[config.mk]
export PLATFORM = asap7
export DESIGN_NAME = cmd_rx_decoder
export DESIGN_NICKNAME = d
export VERILOG_FILES = /design/src/rtl/cmd_rx_decoder.sv
export SDC_FILE = /design/constraint.sdc
export NUM_CORES = 1
export LEC_CHECK = 0
export BUFFER_PORTS_ARGS = -buffer_cell BUFx2_ASAP7_75t_R
export CORE_MARGIN = 1
export CORE_UTILIZATION = 30
export CORNER = BC
export CTS_CLUSTER_SIZE = 24
export DETAILED_ROUTE_END_ITERATION = 16
export REMOVE_ABC_BUFFERS = 1
export SYNTH_ARGS = -nofsm -noshare
export SYNTH_HDL_FRONTEND = slang
export SYNTH_SLANG_ARGS = --single-unit
[constraint.sdc]
# times in ps, capacitances in fF
create_clock -name CLK -period 360 [get_ports CLK]
set_clock_uncertainty 15 [all_clocks]
set_input_delay 72 -clock CLK [delete_from_list [all_inputs] [get_ports CLK]]
set_output_delay 72 -clock CLK [all_outputs]
set_load 5 [all_outputs]
[src/rtl/cmd_rx_decoder.sv]
// Host-command receive path: frames UART bytes into STATUS/WRITE/CLEAR commands,
// validates the XOR check byte and dispatches, flagging malformed frames on err_valid.
module cmd_rx_decoder #(
  parameter int ADDR_W         = 16,
  parameter int TIMEOUT_CYCLES = 100000
) (
  input  logic              CLK,
  input  logic              rst,
  input  logic [7:0]        rx_data,
  input  logic              rx_valid,
  output logic              status_req,
  output logic              cmd_valid,
  output logic [1:0]        cmd_op,
  output logic [ADDR_W-1:0] cmd_addr,
  output logic [7:0]        cmd_data,
  input  logic              cmd_ready,
  output logic              err_valid,
  output logic [2:0]        err_code
);

  localparam int                GAP_W    = $clog2(TIMEOUT_CYCLES);
  localparam logic [GAP_W-1:0]  GAP_LAST = GAP_W'(TIMEOUT_CYCLES - 2);

  localparam logic [7:0] OP_STATUS = 8'h01;
  localparam logic [7:0] OP_WRITE  = 8'h02;
  localparam logic [7:0] OP_CLEAR  = 8'h03;

  localparam logic [2:0] ERR_OPCODE   = 3'd1;
  localparam logic [2:0] ERR_CHECKSUM = 3'd2;
  localparam logic [2:0] ERR_TIMEOUT  = 3'd3;
  localparam logic [2:0] ERR_OVERRUN  = 3'd4;

  typedef enum logic [1:0] {S_IDLE, S_PAYLOAD, S_CHECK, S_ISSUE} state_e;

  state_e              state_q, state_d;
  logic [7:0]          op_q, op_d;
  logic [1:0]          cnt_q, cnt_d;
  logic [7:0]          xor_q, xor_d;
  logic [7:0]          hi_q, hi_d;
  logic [7:0]          lo_q, lo_d;
  logic [7:0]          dat_q, dat_d;
  logic [GAP_W-1:0]    gap_q, gap_d;
  logic                status_req_q, status_req_d;
  logic                cmd_valid_q, cmd_valid_d;
  logic [1:0]          cmd_op_q, cmd_op_d;
  logic [ADDR_W-1:0]   cmd_addr_q, cmd_addr_d;
  logic [7:0]          cmd_data_q, cmd_data_d;
  logic                err_valid_q, err_valid_d;
  logic [2:0]          err_code_q, err_code_d;

  logic [15:0] addr_full;
  logic        gap_expire;
  logic        check_ok;
  logic        handshake;

  assign addr_full  = {hi_q, lo_q};
  // Expiry is judged on the cycle the count would reach TIMEOUT_CYCLES-1; a byte that cycle wins.
  assign gap_expire = !rx_valid && (gap_q == GAP_LAST);
  assign check_ok   = (rx_data == xor_q);
  assign handshake  = cmd_valid_q && cmd_ready;

  // NOTE: sequential state uses non-blocking (<=) so every register samples pre-edge values.
  always_ff @(posedge CLK) begin
    if (rst) begin
      state_q      <= S_IDLE;
      op_q         <= '0;
      cnt_q        <= '0;
      xor_q        <= '0;
      hi_q         <= '0;
      lo_q         <= '0;
      dat_q        <= '0;
      gap_q        <= '0;
      status_req_q <= 1'b0;
      cmd_valid_q  <= 1'b0;
      cmd_op_q     <= '0;
      cmd_addr_q   <= '0;
      cmd_data_q   <= '0;
      err_valid_q  <= 1'b0;
      err_code_q   <= '0;
    end else begin
      state_q      <= state_d;
      op_q         <= op_d;
      cnt_q        <= cnt_d;
      xor_q        <= xor_d;
      hi_q         <= hi_d;
      lo_q         <= lo_d;
      dat_q        <= dat_d;
      gap_q        <= gap_d;
      status_req_q <= status_req_d;
      cmd_valid_q  <= cmd_valid_d;
      cmd_op_q     <= cmd_op_d;
      cmd_addr_q   <= cmd_addr_d;
      cmd_data_q   <= cmd_data_d;
      err_valid_q  <= err_valid_d;
      err_code_q   <= err_code_d;
    end
  end

  always_comb begin
    // NOTE: default assignment first so no path leaves state_d unassigned (no latch).
    state_d = state_q;
    unique case (state_q)
      S_IDLE: begin
        if (rx_valid) begin
          if (rx_data == OP_STATUS)                            state_d = S_CHECK;
          else if (rx_data == OP_WRITE || rx_data == OP_CLEAR) state_d = S_PAYLOAD;
        end
      end
      S_PAYLOAD: begin
        if (rx_valid) begin
          if (cnt_q == 2'd1) state_d = S_CHECK;
        end else if (gap_expire) begin
          state_d = S_IDLE;
        end
      end
      S_CHECK: begin
        if (rx_valid) begin
          state_d = (check_ok && op_q != OP_STATUS) ? S_ISSUE : S_IDLE;
        end else if (gap_expire) begin
          state_d = S_IDLE;
        end
      end
      S_ISSUE: begin
        if (handshake) state_d = S_IDLE;
      end
      default: state_d = S_IDLE;
    endcase
  end

  always_comb begin
    op_d         = op_q;
    cnt_d        = cnt_q;
    xor_d        = xor_q;
    hi_d         = hi_q;
    lo_d         = lo_q;
    dat_d        = dat_q;
    gap_d        = gap_q;
    status_req_d = 1'b0;
    cmd_valid_d  = cmd_valid_q;
    cmd_op_d     = cmd_op_q;
    cmd_addr_d   = cmd_addr_q;
    cmd_data_d   = cmd_data_q;
    err_valid_d  = 1'b0;
    err_code_d   = err_code_q;

    unique case (state_q)
      S_IDLE: begin
        if (rx_valid) begin
          op_d  = rx_data;
          xor_d = rx_data;
          gap_d = '0;
          if (rx_data == OP_WRITE) begin
            cnt_d = 2'd3;
          end else if (rx_data == OP_CLEAR) begin
            cnt_d = 2'd1;
          end else if (rx_data != OP_STATUS) begin
            err_valid_d = 1'b1;
            err_code_d  = ERR_OPCODE;
          end
        end
      end
      S_PAYLOAD: begin
        if (rx_valid) begin
          xor_d = xor_q ^ rx_data;
          cnt_d = cnt_q - 2'd1;
          gap_d = '0;
          // The counter doubles as the field selector: WRITE counts 3..1, CLEAR only 1.
          if (cnt_q == 2'd3)      hi_d  = rx_data;
          else if (cnt_q == 2'd2) lo_d  = rx_data;
          else                    dat_d = rx_data;
        end else if (gap_expire) begin
          gap_d       = '0;
          err_valid_d = 1'b1;
          err_code_d  = ERR_TIMEOUT;
        end else begin
          gap_d = gap_q + 1'b1;
        end
      end
      S_CHECK: begin
        if (rx_valid) begin
          gap_d = '0;
          if (!check_ok) begin
            err_valid_d = 1'b1;
            err_code_d  = ERR_CHECKSUM;
          end else if (op_q == OP_STATUS) begin
            status_req_d = 1'b1;
          end else begin
            cmd_valid_d = 1'b1;
            cmd_op_d    = (op_q == OP_WRITE) ? 2'd1 : 2'd2;
            cmd_addr_d  = (op_q == OP_WRITE) ? addr_full[ADDR_W-1:0] : '0;
            cmd_data_d  = dat_q;
          end
        end else if (gap_expire) begin
          gap_d       = '0;
          err_valid_d = 1'b1;
          err_code_d  = ERR_TIMEOUT;
        end else begin
          gap_d = gap_q + 1'b1;
        end
      end
      S_ISSUE: begin
        if (rx_valid) begin
          err_valid_d = 1'b1;
          err_code_d  = ERR_OVERRUN;
        end
        if (handshake) begin
          cmd_valid_d = 1'b0;
          cmd_op_d    = 2'd0;
        end
      end
      default: ;
    endcase
  end

  assign status_req = status_req_q;
  assign cmd_valid  = cmd_valid_q;
  assign cmd_op     = cmd_op_q;
  assign cmd_addr   = cmd_addr_q;
  assign cmd_data   = cmd_data_q;
  assign err_valid  = err_valid_q;
  assign err_code   = err_code_q;

endmodule

### After elaboration in Yosys (flattened, before gate mapping)

Cells that the tools add are included.
W data, S select, Z words.

* logic and storage cells: 130
* input port bits: 12
* register bits: 93

* bitwise operators: 7
* $add $sub $neg: 2
* equality and inequality tests: 30
* reduce and logical (&&, ||, !) cells: 22
* multiplexer cells: 54

Operators with widths (number)
* $mux W17: 3
* $mux W2: 17
* $pmux W17 S2: 1
* $mux W3: 9
* $eq A8 B2 Y1 const B: 3
* $ne A2 B2 Y1 const B: 11
* $reduce_and A4 Y1: 5
* $add A17 B1 Y17 const B: 1
* $eq A17 B17 Y1 const B: 1
* $eq A8 B1 Y1 const B: 2
* $mux W16: 1
* $mux W8: 2
* $ne A8 B1 Y1 const B: 2
* $pmux W8 S2: 1
* $mux W1: 14
* $ne A3 B3 Y1 const B: 4
* $pmux W3 S4: 1
* $eq A2 B2 Y1 const B: 4
* $eq A8 B8 Y1: 1
* $pmux W2 S2: 2
* $pmux W2 S4: 1
* $xor A8 B8 Y8: 1
* $reduce_and A7 Y1: 1
* $not A1 Y1: 6
* other kinds (14): 21

### Depth between registers and ports, before layout

Gate-level depths: netlist of the first run.

* depth after elaboration: 6
* depth in mapped cells: 8
* mapped depth without buffers: 6

### Worst setup path before layout of the first run

Ideal clock, no wire load.

* path type: input to register
* start point: input port rx_valid
* end point: register gap_q[13]
* slack: 91.5 ps
* path buffers: 2
* data arrival time: 238.6 ps
* data required time: 330.1 ps
* library setup time: 14.9 ps
* stages on the path: 8
* cell sequence: BUFx6f -> INVx4 -> AND3x1 -> OR4x1 -> BUFx3 -> OR5x1 -> XOR2x2 -> AND2x4

* cells in the longest elaborated chain, start to end: 5

RTL lines
* from (decl): line 10 `input logic rx_valid,`
* $logic_not A1 Y1: line 58 `assign gap_expire = !rx_valid && (gap_q == GAP_LAST);`
* $logic_and A1 B1 Y1: line 58
* $mux W17: line 171, 193
* $mux W17: line 163 `if (rx_valid) begin`
* $pmux W17 S2: line 146 `unique case (state_q)`
* to (signal assigned): line 88 `gap_q <= gap_d;`
* to (decl): line 42 `logic [GAP_W-1:0] gap_q, gap_d;`

Parallel ways exist; a longest one is shown, timed or not.
A chain may end at the register's enable or synchronous reset.

### Final worst setup path of the first run

* start point: register state_q[0]
* end point: register gap_q[13]

* cells in the longest elaborated chain, start to end: 4

RTL lines
* from (decl): line 35 `state_e state_q, state_d;`
* from (signal assigned): line 81 `state_q <= state_d;`
* $eq A2 B2 Y1 or $eq A2 B1 Y1 (tied branches): line 146
* $reduce_or A2 Y1 (no line)
* $reduce_bool A2 Y1 (no line)
* $reduce_and A2 Y1 (no line)

Parallel ways exist; a longest one is shown, timed or not.

==> metrics.csv, run 1 <==
stage;metric;value;unit
critical_path;cp.required;388;ps
sta;slew-limit-headroom;0.659;
critical_path;rrSetupSlack;95;ps
yosys;synth_area_leaders;DFFHQNx1 (40%), OA211x2 (7.8%), AO21x1 (6.1%);
yosys;synth_seq_cells;93;
critical_path;cp_num_buf_inv;1;
detailed_routing;drc_errors;0;
sta;setup_viol_count_final;0;
power_and_ir_drop;vdd_ir_drop_max;0.00318;V
clocking;clockBufferDepth;2;
yosys;synth_area_leader_cell;DFFHQNx1;
clocking;numCtsBuffers;9;
clocking;clk_pin_slew;22;ps
power_and_ir_drop;cellInternalPower;685;uW
critical_path;cpPeakStageDelay;54;ps
die;dieArea;290;um^2
clocking;cts_resized;0;
critical_path;path_cells;BUFx3 > NOR2x1 > OR4x1 > OR5x1 > XOR2x2 > AND2x4;
detailed_routing;m3WireLength;624;um
power_and_ir_drop;swShare;0.326;
detailed_routing;ant_nets;0;
detailed_routing;wl;1290;um
cells_and_area;multi_input_comb_area;33.6;um^2
critical_path;worst_setup_path_end_kind;flip-flop;
clocking;htree_levels;3;
die;start_util;0.305;
critical_path;critPathLaunchType;flip-flop;
outcome;status;complete, no violations;
die;die_h;17.0;um
place;io_buffers;43;
yosys;synthDistinctLibCells;39;
yosys;postSynthAreaPerCell;0.131;um^2
yosys;syn_inst;516;
detailed_routing;drtPass1Iterations;4;
clocking;cts_hold_buf;0;
critical_path;critPathLaunch;state_q[0];
global_route;grt_pass1_vias;4172;
cells_and_area;final_nets;547;
sta;hold_viol;0;
global_route;grt_overflow_total;0;
global_route;grt_first_pass_wirelength;2060;um
power_and_ir_drop;p_switching;331;uW
critical_path;crit_family;simple AND/OR/NAND/NOR gates;
global_route;grt_max_degree;57;
yosys;syn_area;67.7;um^2
sta;fin_crit;265;ps
critical_path;crit_type;flip-flop to flip-flop;
clocking;cts_setup_buffers;0;
sta;max_freq;3780;MHz
critical_path;slowest_stage;OR4x1;
critical_path;rr_endpoint;gap_q[13];
hold_path;hp-class;flip-flop to flip-flop;
power_and_ir_drop;power.share.combinational;0.310;
clocking;cts_tree;built;
clocking;clock-root-buffer;BUFx4;
critical_path;crit_fanout;14;
cells_and_area;syn_to_final_growth;7.67;%
critical_path;crit_end;gap_q[13];
power_and_ir_drop;leakage;0.0455;uW
yosys;synth_top_flop_cell;DFFHQNx1;
detailed_routing;avgViaCountPerCell;6.95;
place;globalplace.congestion;0.542;
place;dpl_cell_area;70.7;um^2
detailed_routing;drt-m2-wl;549;um
power_and_ir_drop;power.share.clock;0.234;
job;cap_violations;0;
cells_and_area;regArea;27.1;um^2
cells_and_area;antenna_cells;0;
sta;setup_tns;0;ps
detailed_routing;vias;4519;
critical_path;crit_cells;6;
yosys;yosys_warnings;1;
yosys;synthArstFlopShare;0;
die;die_w;17.0;um
die;placementRows;55;
yosys;synthTopCellsByCount;DFFHQNx1 (93), INVx1 (60), AO21x1 (47);
die;coreArea;222;um^2
yosys;yosys.area.top_type_share;0.401;
yosys;synth_most_common_cell;DFFHQNx1;
cells_and_area;fill_cells;1057;
detailed_routing;wl_per_cell;1.98;um
clocking;insertion_delay;50;ps
yosys;ys_seq_area_frac;0.401;
power_and_ir_drop;seqPwrFrac;0.456;
critical_path;reg2reg_depth;6;
sta;grt_setup_unrepaired;false;
sta;min_period_over_period;0.736;
detailed_routing;dr_wl_m4;74;um
global_route;gr-usage-all-layers;0.0553;
critical_path;r2r_start;state_q[0];
detailed_routing;drt_iter0_drc;145;
sta;slew_violations;0;
cells_and_area;finalInstanceArea;72.8;um^2
clocking;clock_sinks;93;
sta;worst_slew_pin_slew;109;ps
critical_path;cp.arrival;293;ps
place;hpwlAfterDp;889;um
die;ios;44;
power_and_ir_drop;power.density;14000;mW/mm^2
cells_and_area;drive_gt1_frac;0.320;
## through the flow
| stage | setup slack (ps) | hold slack [ps] | instances | power [uW] | utilization |
|---|---|---|---|---|---|
| floorplan | 33.3 | 23.8 | 472 | 744 | - |
| global placement | 69.2 | 26.3 | 634 | 792 | 0.318 |
| detailed placement | 68.1 | 26.0 | 634 | 795 | 0.318 |
| CTS | 96.8 | 26.7 | 650 | 1020 | 0.328 |
| global route | 88.6 | 28.2 | 650 | 1050 | 0.328 |
| finish | 95.1 | 25.8 | 650 | 1020 | 0.328 |
## sequential cells by signal, summed over array words and instances, names as in the netlist, 3 cells and up
name,flops
dat_q,8
gap_q,17
err_code,3
hi_q,8
cmd_addr,16
lo_q,8
cmd_data,8
op_q,8
xor_q,8
## layout by cell type, fill, tap and decap left out, types with 2 or more instances in the layout
cell type and count:
AND3x2 2, AND4x1 2, AO21x1 47, OR4x1 14, XNOR2x2 10, OAI21x1 13, OR3x1 27, BUFx3 8
NAND2x1 39, OR2x2 3, AND2x2 11, BUFx2 43, NOR2x1 8, AND2x4 9, INVx5 2, DFFHQNx1 93
OR4x2 3, AND3x1 20, INVx1 60, NAND3x1 2, OR5x1 6, OA211x2 45, AOI21x1 20, XOR2x2 7
OA21x2 9, AO22x1 8, BUFx4f 3, AO221x1 3, BUFx4 9
## worst min-delay path by stage
stage,start,endpoint,slack [ps],cells past startpoint
6_report,err_code[1],err_code[1],26,1
3_5_place_dp,err_code[1],err_code[1],26,1
5_1_grt,err_code[1],err_code[1],28,1
4_1_cts,err_code[1],err_code[1],27,1
3_3_place_gp,err_code[1],err_code[1],26,1
2_1_floorplan,err_code[1],err_code[1],24,1
## cell families (layout without fill, tap and decap cells)
group / count (synthesis) / in the layout / share of synthesized area
DFF: 93 / 93 / 0.401
AOI/OAI and AO/OA: 149 / 149 / 0.239
and+or+nand+nor: 150 / 150 / 0.215
xor gates and xnor gates: 18 / 18 / 0.0429
buffers and inverters: 106 / 130 / 0.102
## layer usage
| layer | vias up | global-route usage | part of all wire |
|---|---|---|---|
| M1 | 1804 | - | - |
| M2 | 2510 | 0.127 | 0.43 |
| M3 | 166 | 0.110 | 0.48 |
| M4 | 39 | 0.0140 | 0.057 |
| M5 | 0 | 0.0182 | 0.030 |
| M6 | 0 | 0 | 0 |
| M7 | - | 0 | 0 |
## cell type report
type,instances,area share
tap,110,0.0440
clock buffer,12,0.0174
multi-input combinational,317,0.462
sequential,93,0.372
inverter,62,0.0380
timing repair buffer,52,0.0546
clock inverter,4,0.0120
## power by group through the flow
stage	Clock (uW)	Combinational, uW	Sequential [uW]
after detailed placement	0	314	480
after global placement	0	311	480
final	238	315	464
after floorplan	0	246	498
after global routing	253	328	466
after CTS	241	316	464
Note: power is estimated with default switching activity, not from simulation.
==> run 2: changes to the inputs <==
--- a/config.mk
+++ b/config.mk
@@ -5,6 +5,7 @@
 export SDC_FILE = /design/constraint.sdc
 export NUM_CORES = 1
 export LEC_CHECK = 0
+export ABC_AREA = 1
 export BUFFER_PORTS_ARGS = -buffer_cell BUFx2_ASAP7_75t_R
 export CORE_MARGIN = 1
 export CORE_UTILIZATION = 30
==> constraint.sdc (replaced) <==
# times in ps, capacitances in fF
create_clock -name CLK -period 220 [get_ports CLK]
set_clock_uncertainty 15 [all_clocks]
set_input_delay 44 -clock CLK [delete_from_list [all_inputs] [get_ports CLK]]
set_output_delay 44 -clock CLK [all_outputs]
set_load 5 [all_outputs]
==> run 2 against run 1 <==
  * Routed wire length increased by 4.4%
  * Global-route usage decreased by 0.088 points
  * Synthesized cell count increased by 11%
  * Non-clock buffer count increased by 55
  * Highest routed layer unchanged
==> metrics.csv, run 2 <==
stage;metric;value;unit
critical_path;slowest_stage;DFFHQNx1;
detailed_routing;avgViaCountPerCell;6.20;
global_route;gr-usage-all-layers;0.0544;
cells_and_area;fill_cells;1160;
critical_path;cpPeakStageDelay;48;ps
sta;grt_setup_unrepaired;false;
place;dpl_cell_area;81.8;um^2
power_and_ir_drop;power.share.clock;0.284;
clocking;cts_hold_buf;0;
sta;worst_slew_pin_slew;97.8;ps
detailed_routing;drc_errors;0;
yosys;synth_seq_cells;93;
sta;min_period_over_period;0.971;
place;globalplace.congestion;0.539;
cells_and_area;drive_gt1_frac;0.331;
critical_path;cp_num_buf_inv;2;
power_and_ir_drop;cellInternalPower;961;uW
yosys;yosys.area.top_type_share;0.378;
power_and_ir_drop;leakage;0.0538;uW
cells_and_area;final_nets;674;
clocking;clk_pin_slew;24;ps
critical_path;crit_fanout;18;
critical_path;crit_type;flip-flop to flip-flop;
global_route;grt_first_pass_wirelength;2160;um
detailed_routing;wl_per_cell;1.72;um
clocking;clock_sinks;93;
detailed_routing;ant_nets;0;
cells_and_area;syn_to_final_growth;17.5;%
power_and_ir_drop;seqPwrFrac;0.482;
sta;fin_crit;214;ps
cells_and_area;instances_no_fill;781;
sta;slew-limit-headroom;0.694;
die;coreArea;238;um^2
clocking;htree_levels;3;
yosys;synth_area_leaders;DFFHQNx1 (38%), NAND2x1 (8.0%), INVx1 (5.9%);
clocking;cts_tree;built;
power_and_ir_drop;vdd_ir_drop_max;0.00514;V
clocking;clock-root-buffer;BUFx4;
yosys;syn_inst;573;
cells_and_area;largest_register_ffs;17;
cells_and_area;regMostFlops;gap_q;
yosys;synth_top_flop_cell;DFFHQNx1;
detailed_routing;wl;1350;um
critical_path;cp.required;244;ps
sta;hold_viol;0;
power_and_ir_drop;swShare;0.342;
global_route;grt_pass1_vias;4429;
power_and_ir_drop;power.density;17300;mW/mm^2
die;die_w;17.5;um
global_route;grt_max_degree;31;
die;dieArea;305;um^2
yosys;ys_seq_area_frac;0.378;
place;hpwlAfterDp;1040;um
critical_path;critPathLaunchType;flip-flop;
yosys;synth_area_leader_cell;DFFHQNx1;
critical_path;cp.arrival;238;ps
die;ios;44;
outcome;status;complete, no violations;
critical_path;worst_setup_path_end_kind;flip-flop;
yosys;synthTopCellsByCount;INVx1 (97), DFFHQNx1 (93), NAND2x1 (66);
critical_path;path_cells;XOR2x2 > NAND2x1 > NOR2x1 > NAND2x2 > NOR2x2 > NAND2x2 > INVx4 > NAND2x1 > BUFx3 > AOI21x1;
cells_and_area;layout_commonest_cell;INVx1;
hold_path;hp-class;input pin to flip-flop;
yosys;yosys_warnings;1;
cells_and_area;antenna_cells;0;
clocking;insertion_delay;52;ps
sta;max_freq;4680;MHz
yosys;synthDistinctLibCells;33;
die;placementRows;57;
clocking;numCtsBuffers;9;
detailed_routing;drt_iter0_drc;97;
critical_path;crit_family;simple AND/OR/NAND/NOR gates;
cells_and_area;finalInstanceArea;84.4;um^2
detailed_routing;drtPass1Iterations;3;
power_and_ir_drop;power.share.combinational;0.235;
yosys;synth_most_common_cell;INVx1;
yosys;postSynthAreaPerCell;0.125;um^2
cells_and_area;layout_common_cells;INVx1 (97), DFFHQNx1 (93), NAND2x1 (66);
detailed_routing;vias;4843;
yosys;synthArstFlopShare;0;
sta;setup_viol_count_final;0;
job;cap_violations;0;
global_route;grt_overflow_total;0;
die;die_h;17.5;um
power_and_ir_drop;p_switching;500;uW
clocking;clockBufferDepth;2;
place;dp.cells;764;
die;start_util;0.302;
place;io_buffers;43;
sta;slew_violations;0;
yosys;syn_area;71.8;um^2
run 2: final cells by class:
cell class	instances	area, um^2	area share
clock buffers	9	0.919	0.0109
clock inverters	7	1.55	0.0183
multi-input cells	351	37.7	0.447
flip-flops and latches	93	27.1	0.321
repair buffers	107	9.26	0.110
well taps	114	3.32	0.0394
inverters	100	4.46	0.0529
run 2: worst paths after layout:
path         startpoint     endpoint  slack, ps  cells after the start
max reg2reg    xor_q[7]    cmd_op[1]          6                     10
max            xor_q[7]    cmd_op[1]          6                     10
min reg2reg     op_q[5]      op_q[5]         21                      1
min                 rst  err_code[2]          4                      3
run 2: layer usage:
layer,track usage,vias to the layer above,routed length [um]
M1,-,2065,-
M2,0.129,2579,583
M3,0.106,171,641
M4,0.0180,28,96
M5,0.0116,0,24
M6,0,0,0
M7,0,-,0
run 2: power groups by stage:
| stage | combinational [uW] | clock, uW | sequential (uW) |
|---|---|---|---|
| 5_1_grt | 358 | 437 | 706 |
| 3_3_place_gp | 343 | 0 | 730 |
| 4_1_cts | 343 | 420 | 704 |
| 3_5_place_dp | 342 | 0 | 730 |
| 2_1_floorplan | 227 | 0 | 736 |
| 6_report | 343 | 414 | 704 |
run 2: logic make-up (layout without fill, tap and decap cells):
family / count (synthesis) / in the layout / share of synthesized area
and+or+nand+nor: 206 / 206 / 0.292
DFF: 93 / 93 / 0.378
xor gates and xnor gates: 11 / 11 / 0.0246
buffers and inverters: 129 / 223 / 0.0970
AOI/OAI and AO/OA: 134 / 134 / 0.209
run 2: worst register-to-register path, stage delays in order, from the launching register on:
cell and delay (ps):
DFFHQNx1 48, XOR2x2 31, NAND2x1 8, NOR2x1 12
NAND2x2 10, NOR2x2 11, NAND2x2 12, INVx4 15
NAND2x1 18, BUFx3 17, AOI21x1 8
run 2: through the flow:
stage               total power (uW)  TNS (ps)  hold slack [ps]  utilization  setup slack (ps)
global placement                1070     -28.3             20.3        0.344             -9.79
finish                          1460         0             3.94        0.355              6.39
floorplan                        963     -3839             19.4            -              -100
global route                    1500         0             4.53        0.355             0.303
CTS                             1470         0             4.17        0.355              3.72
detailed placement              1070     -38.8             21.1        0.344             -10.9
run 2: what timing repair did:
item,in CTS,in global routing
setup buffers,0,1
resized for setup,0,1
endpoints found under the setup margin,0,1
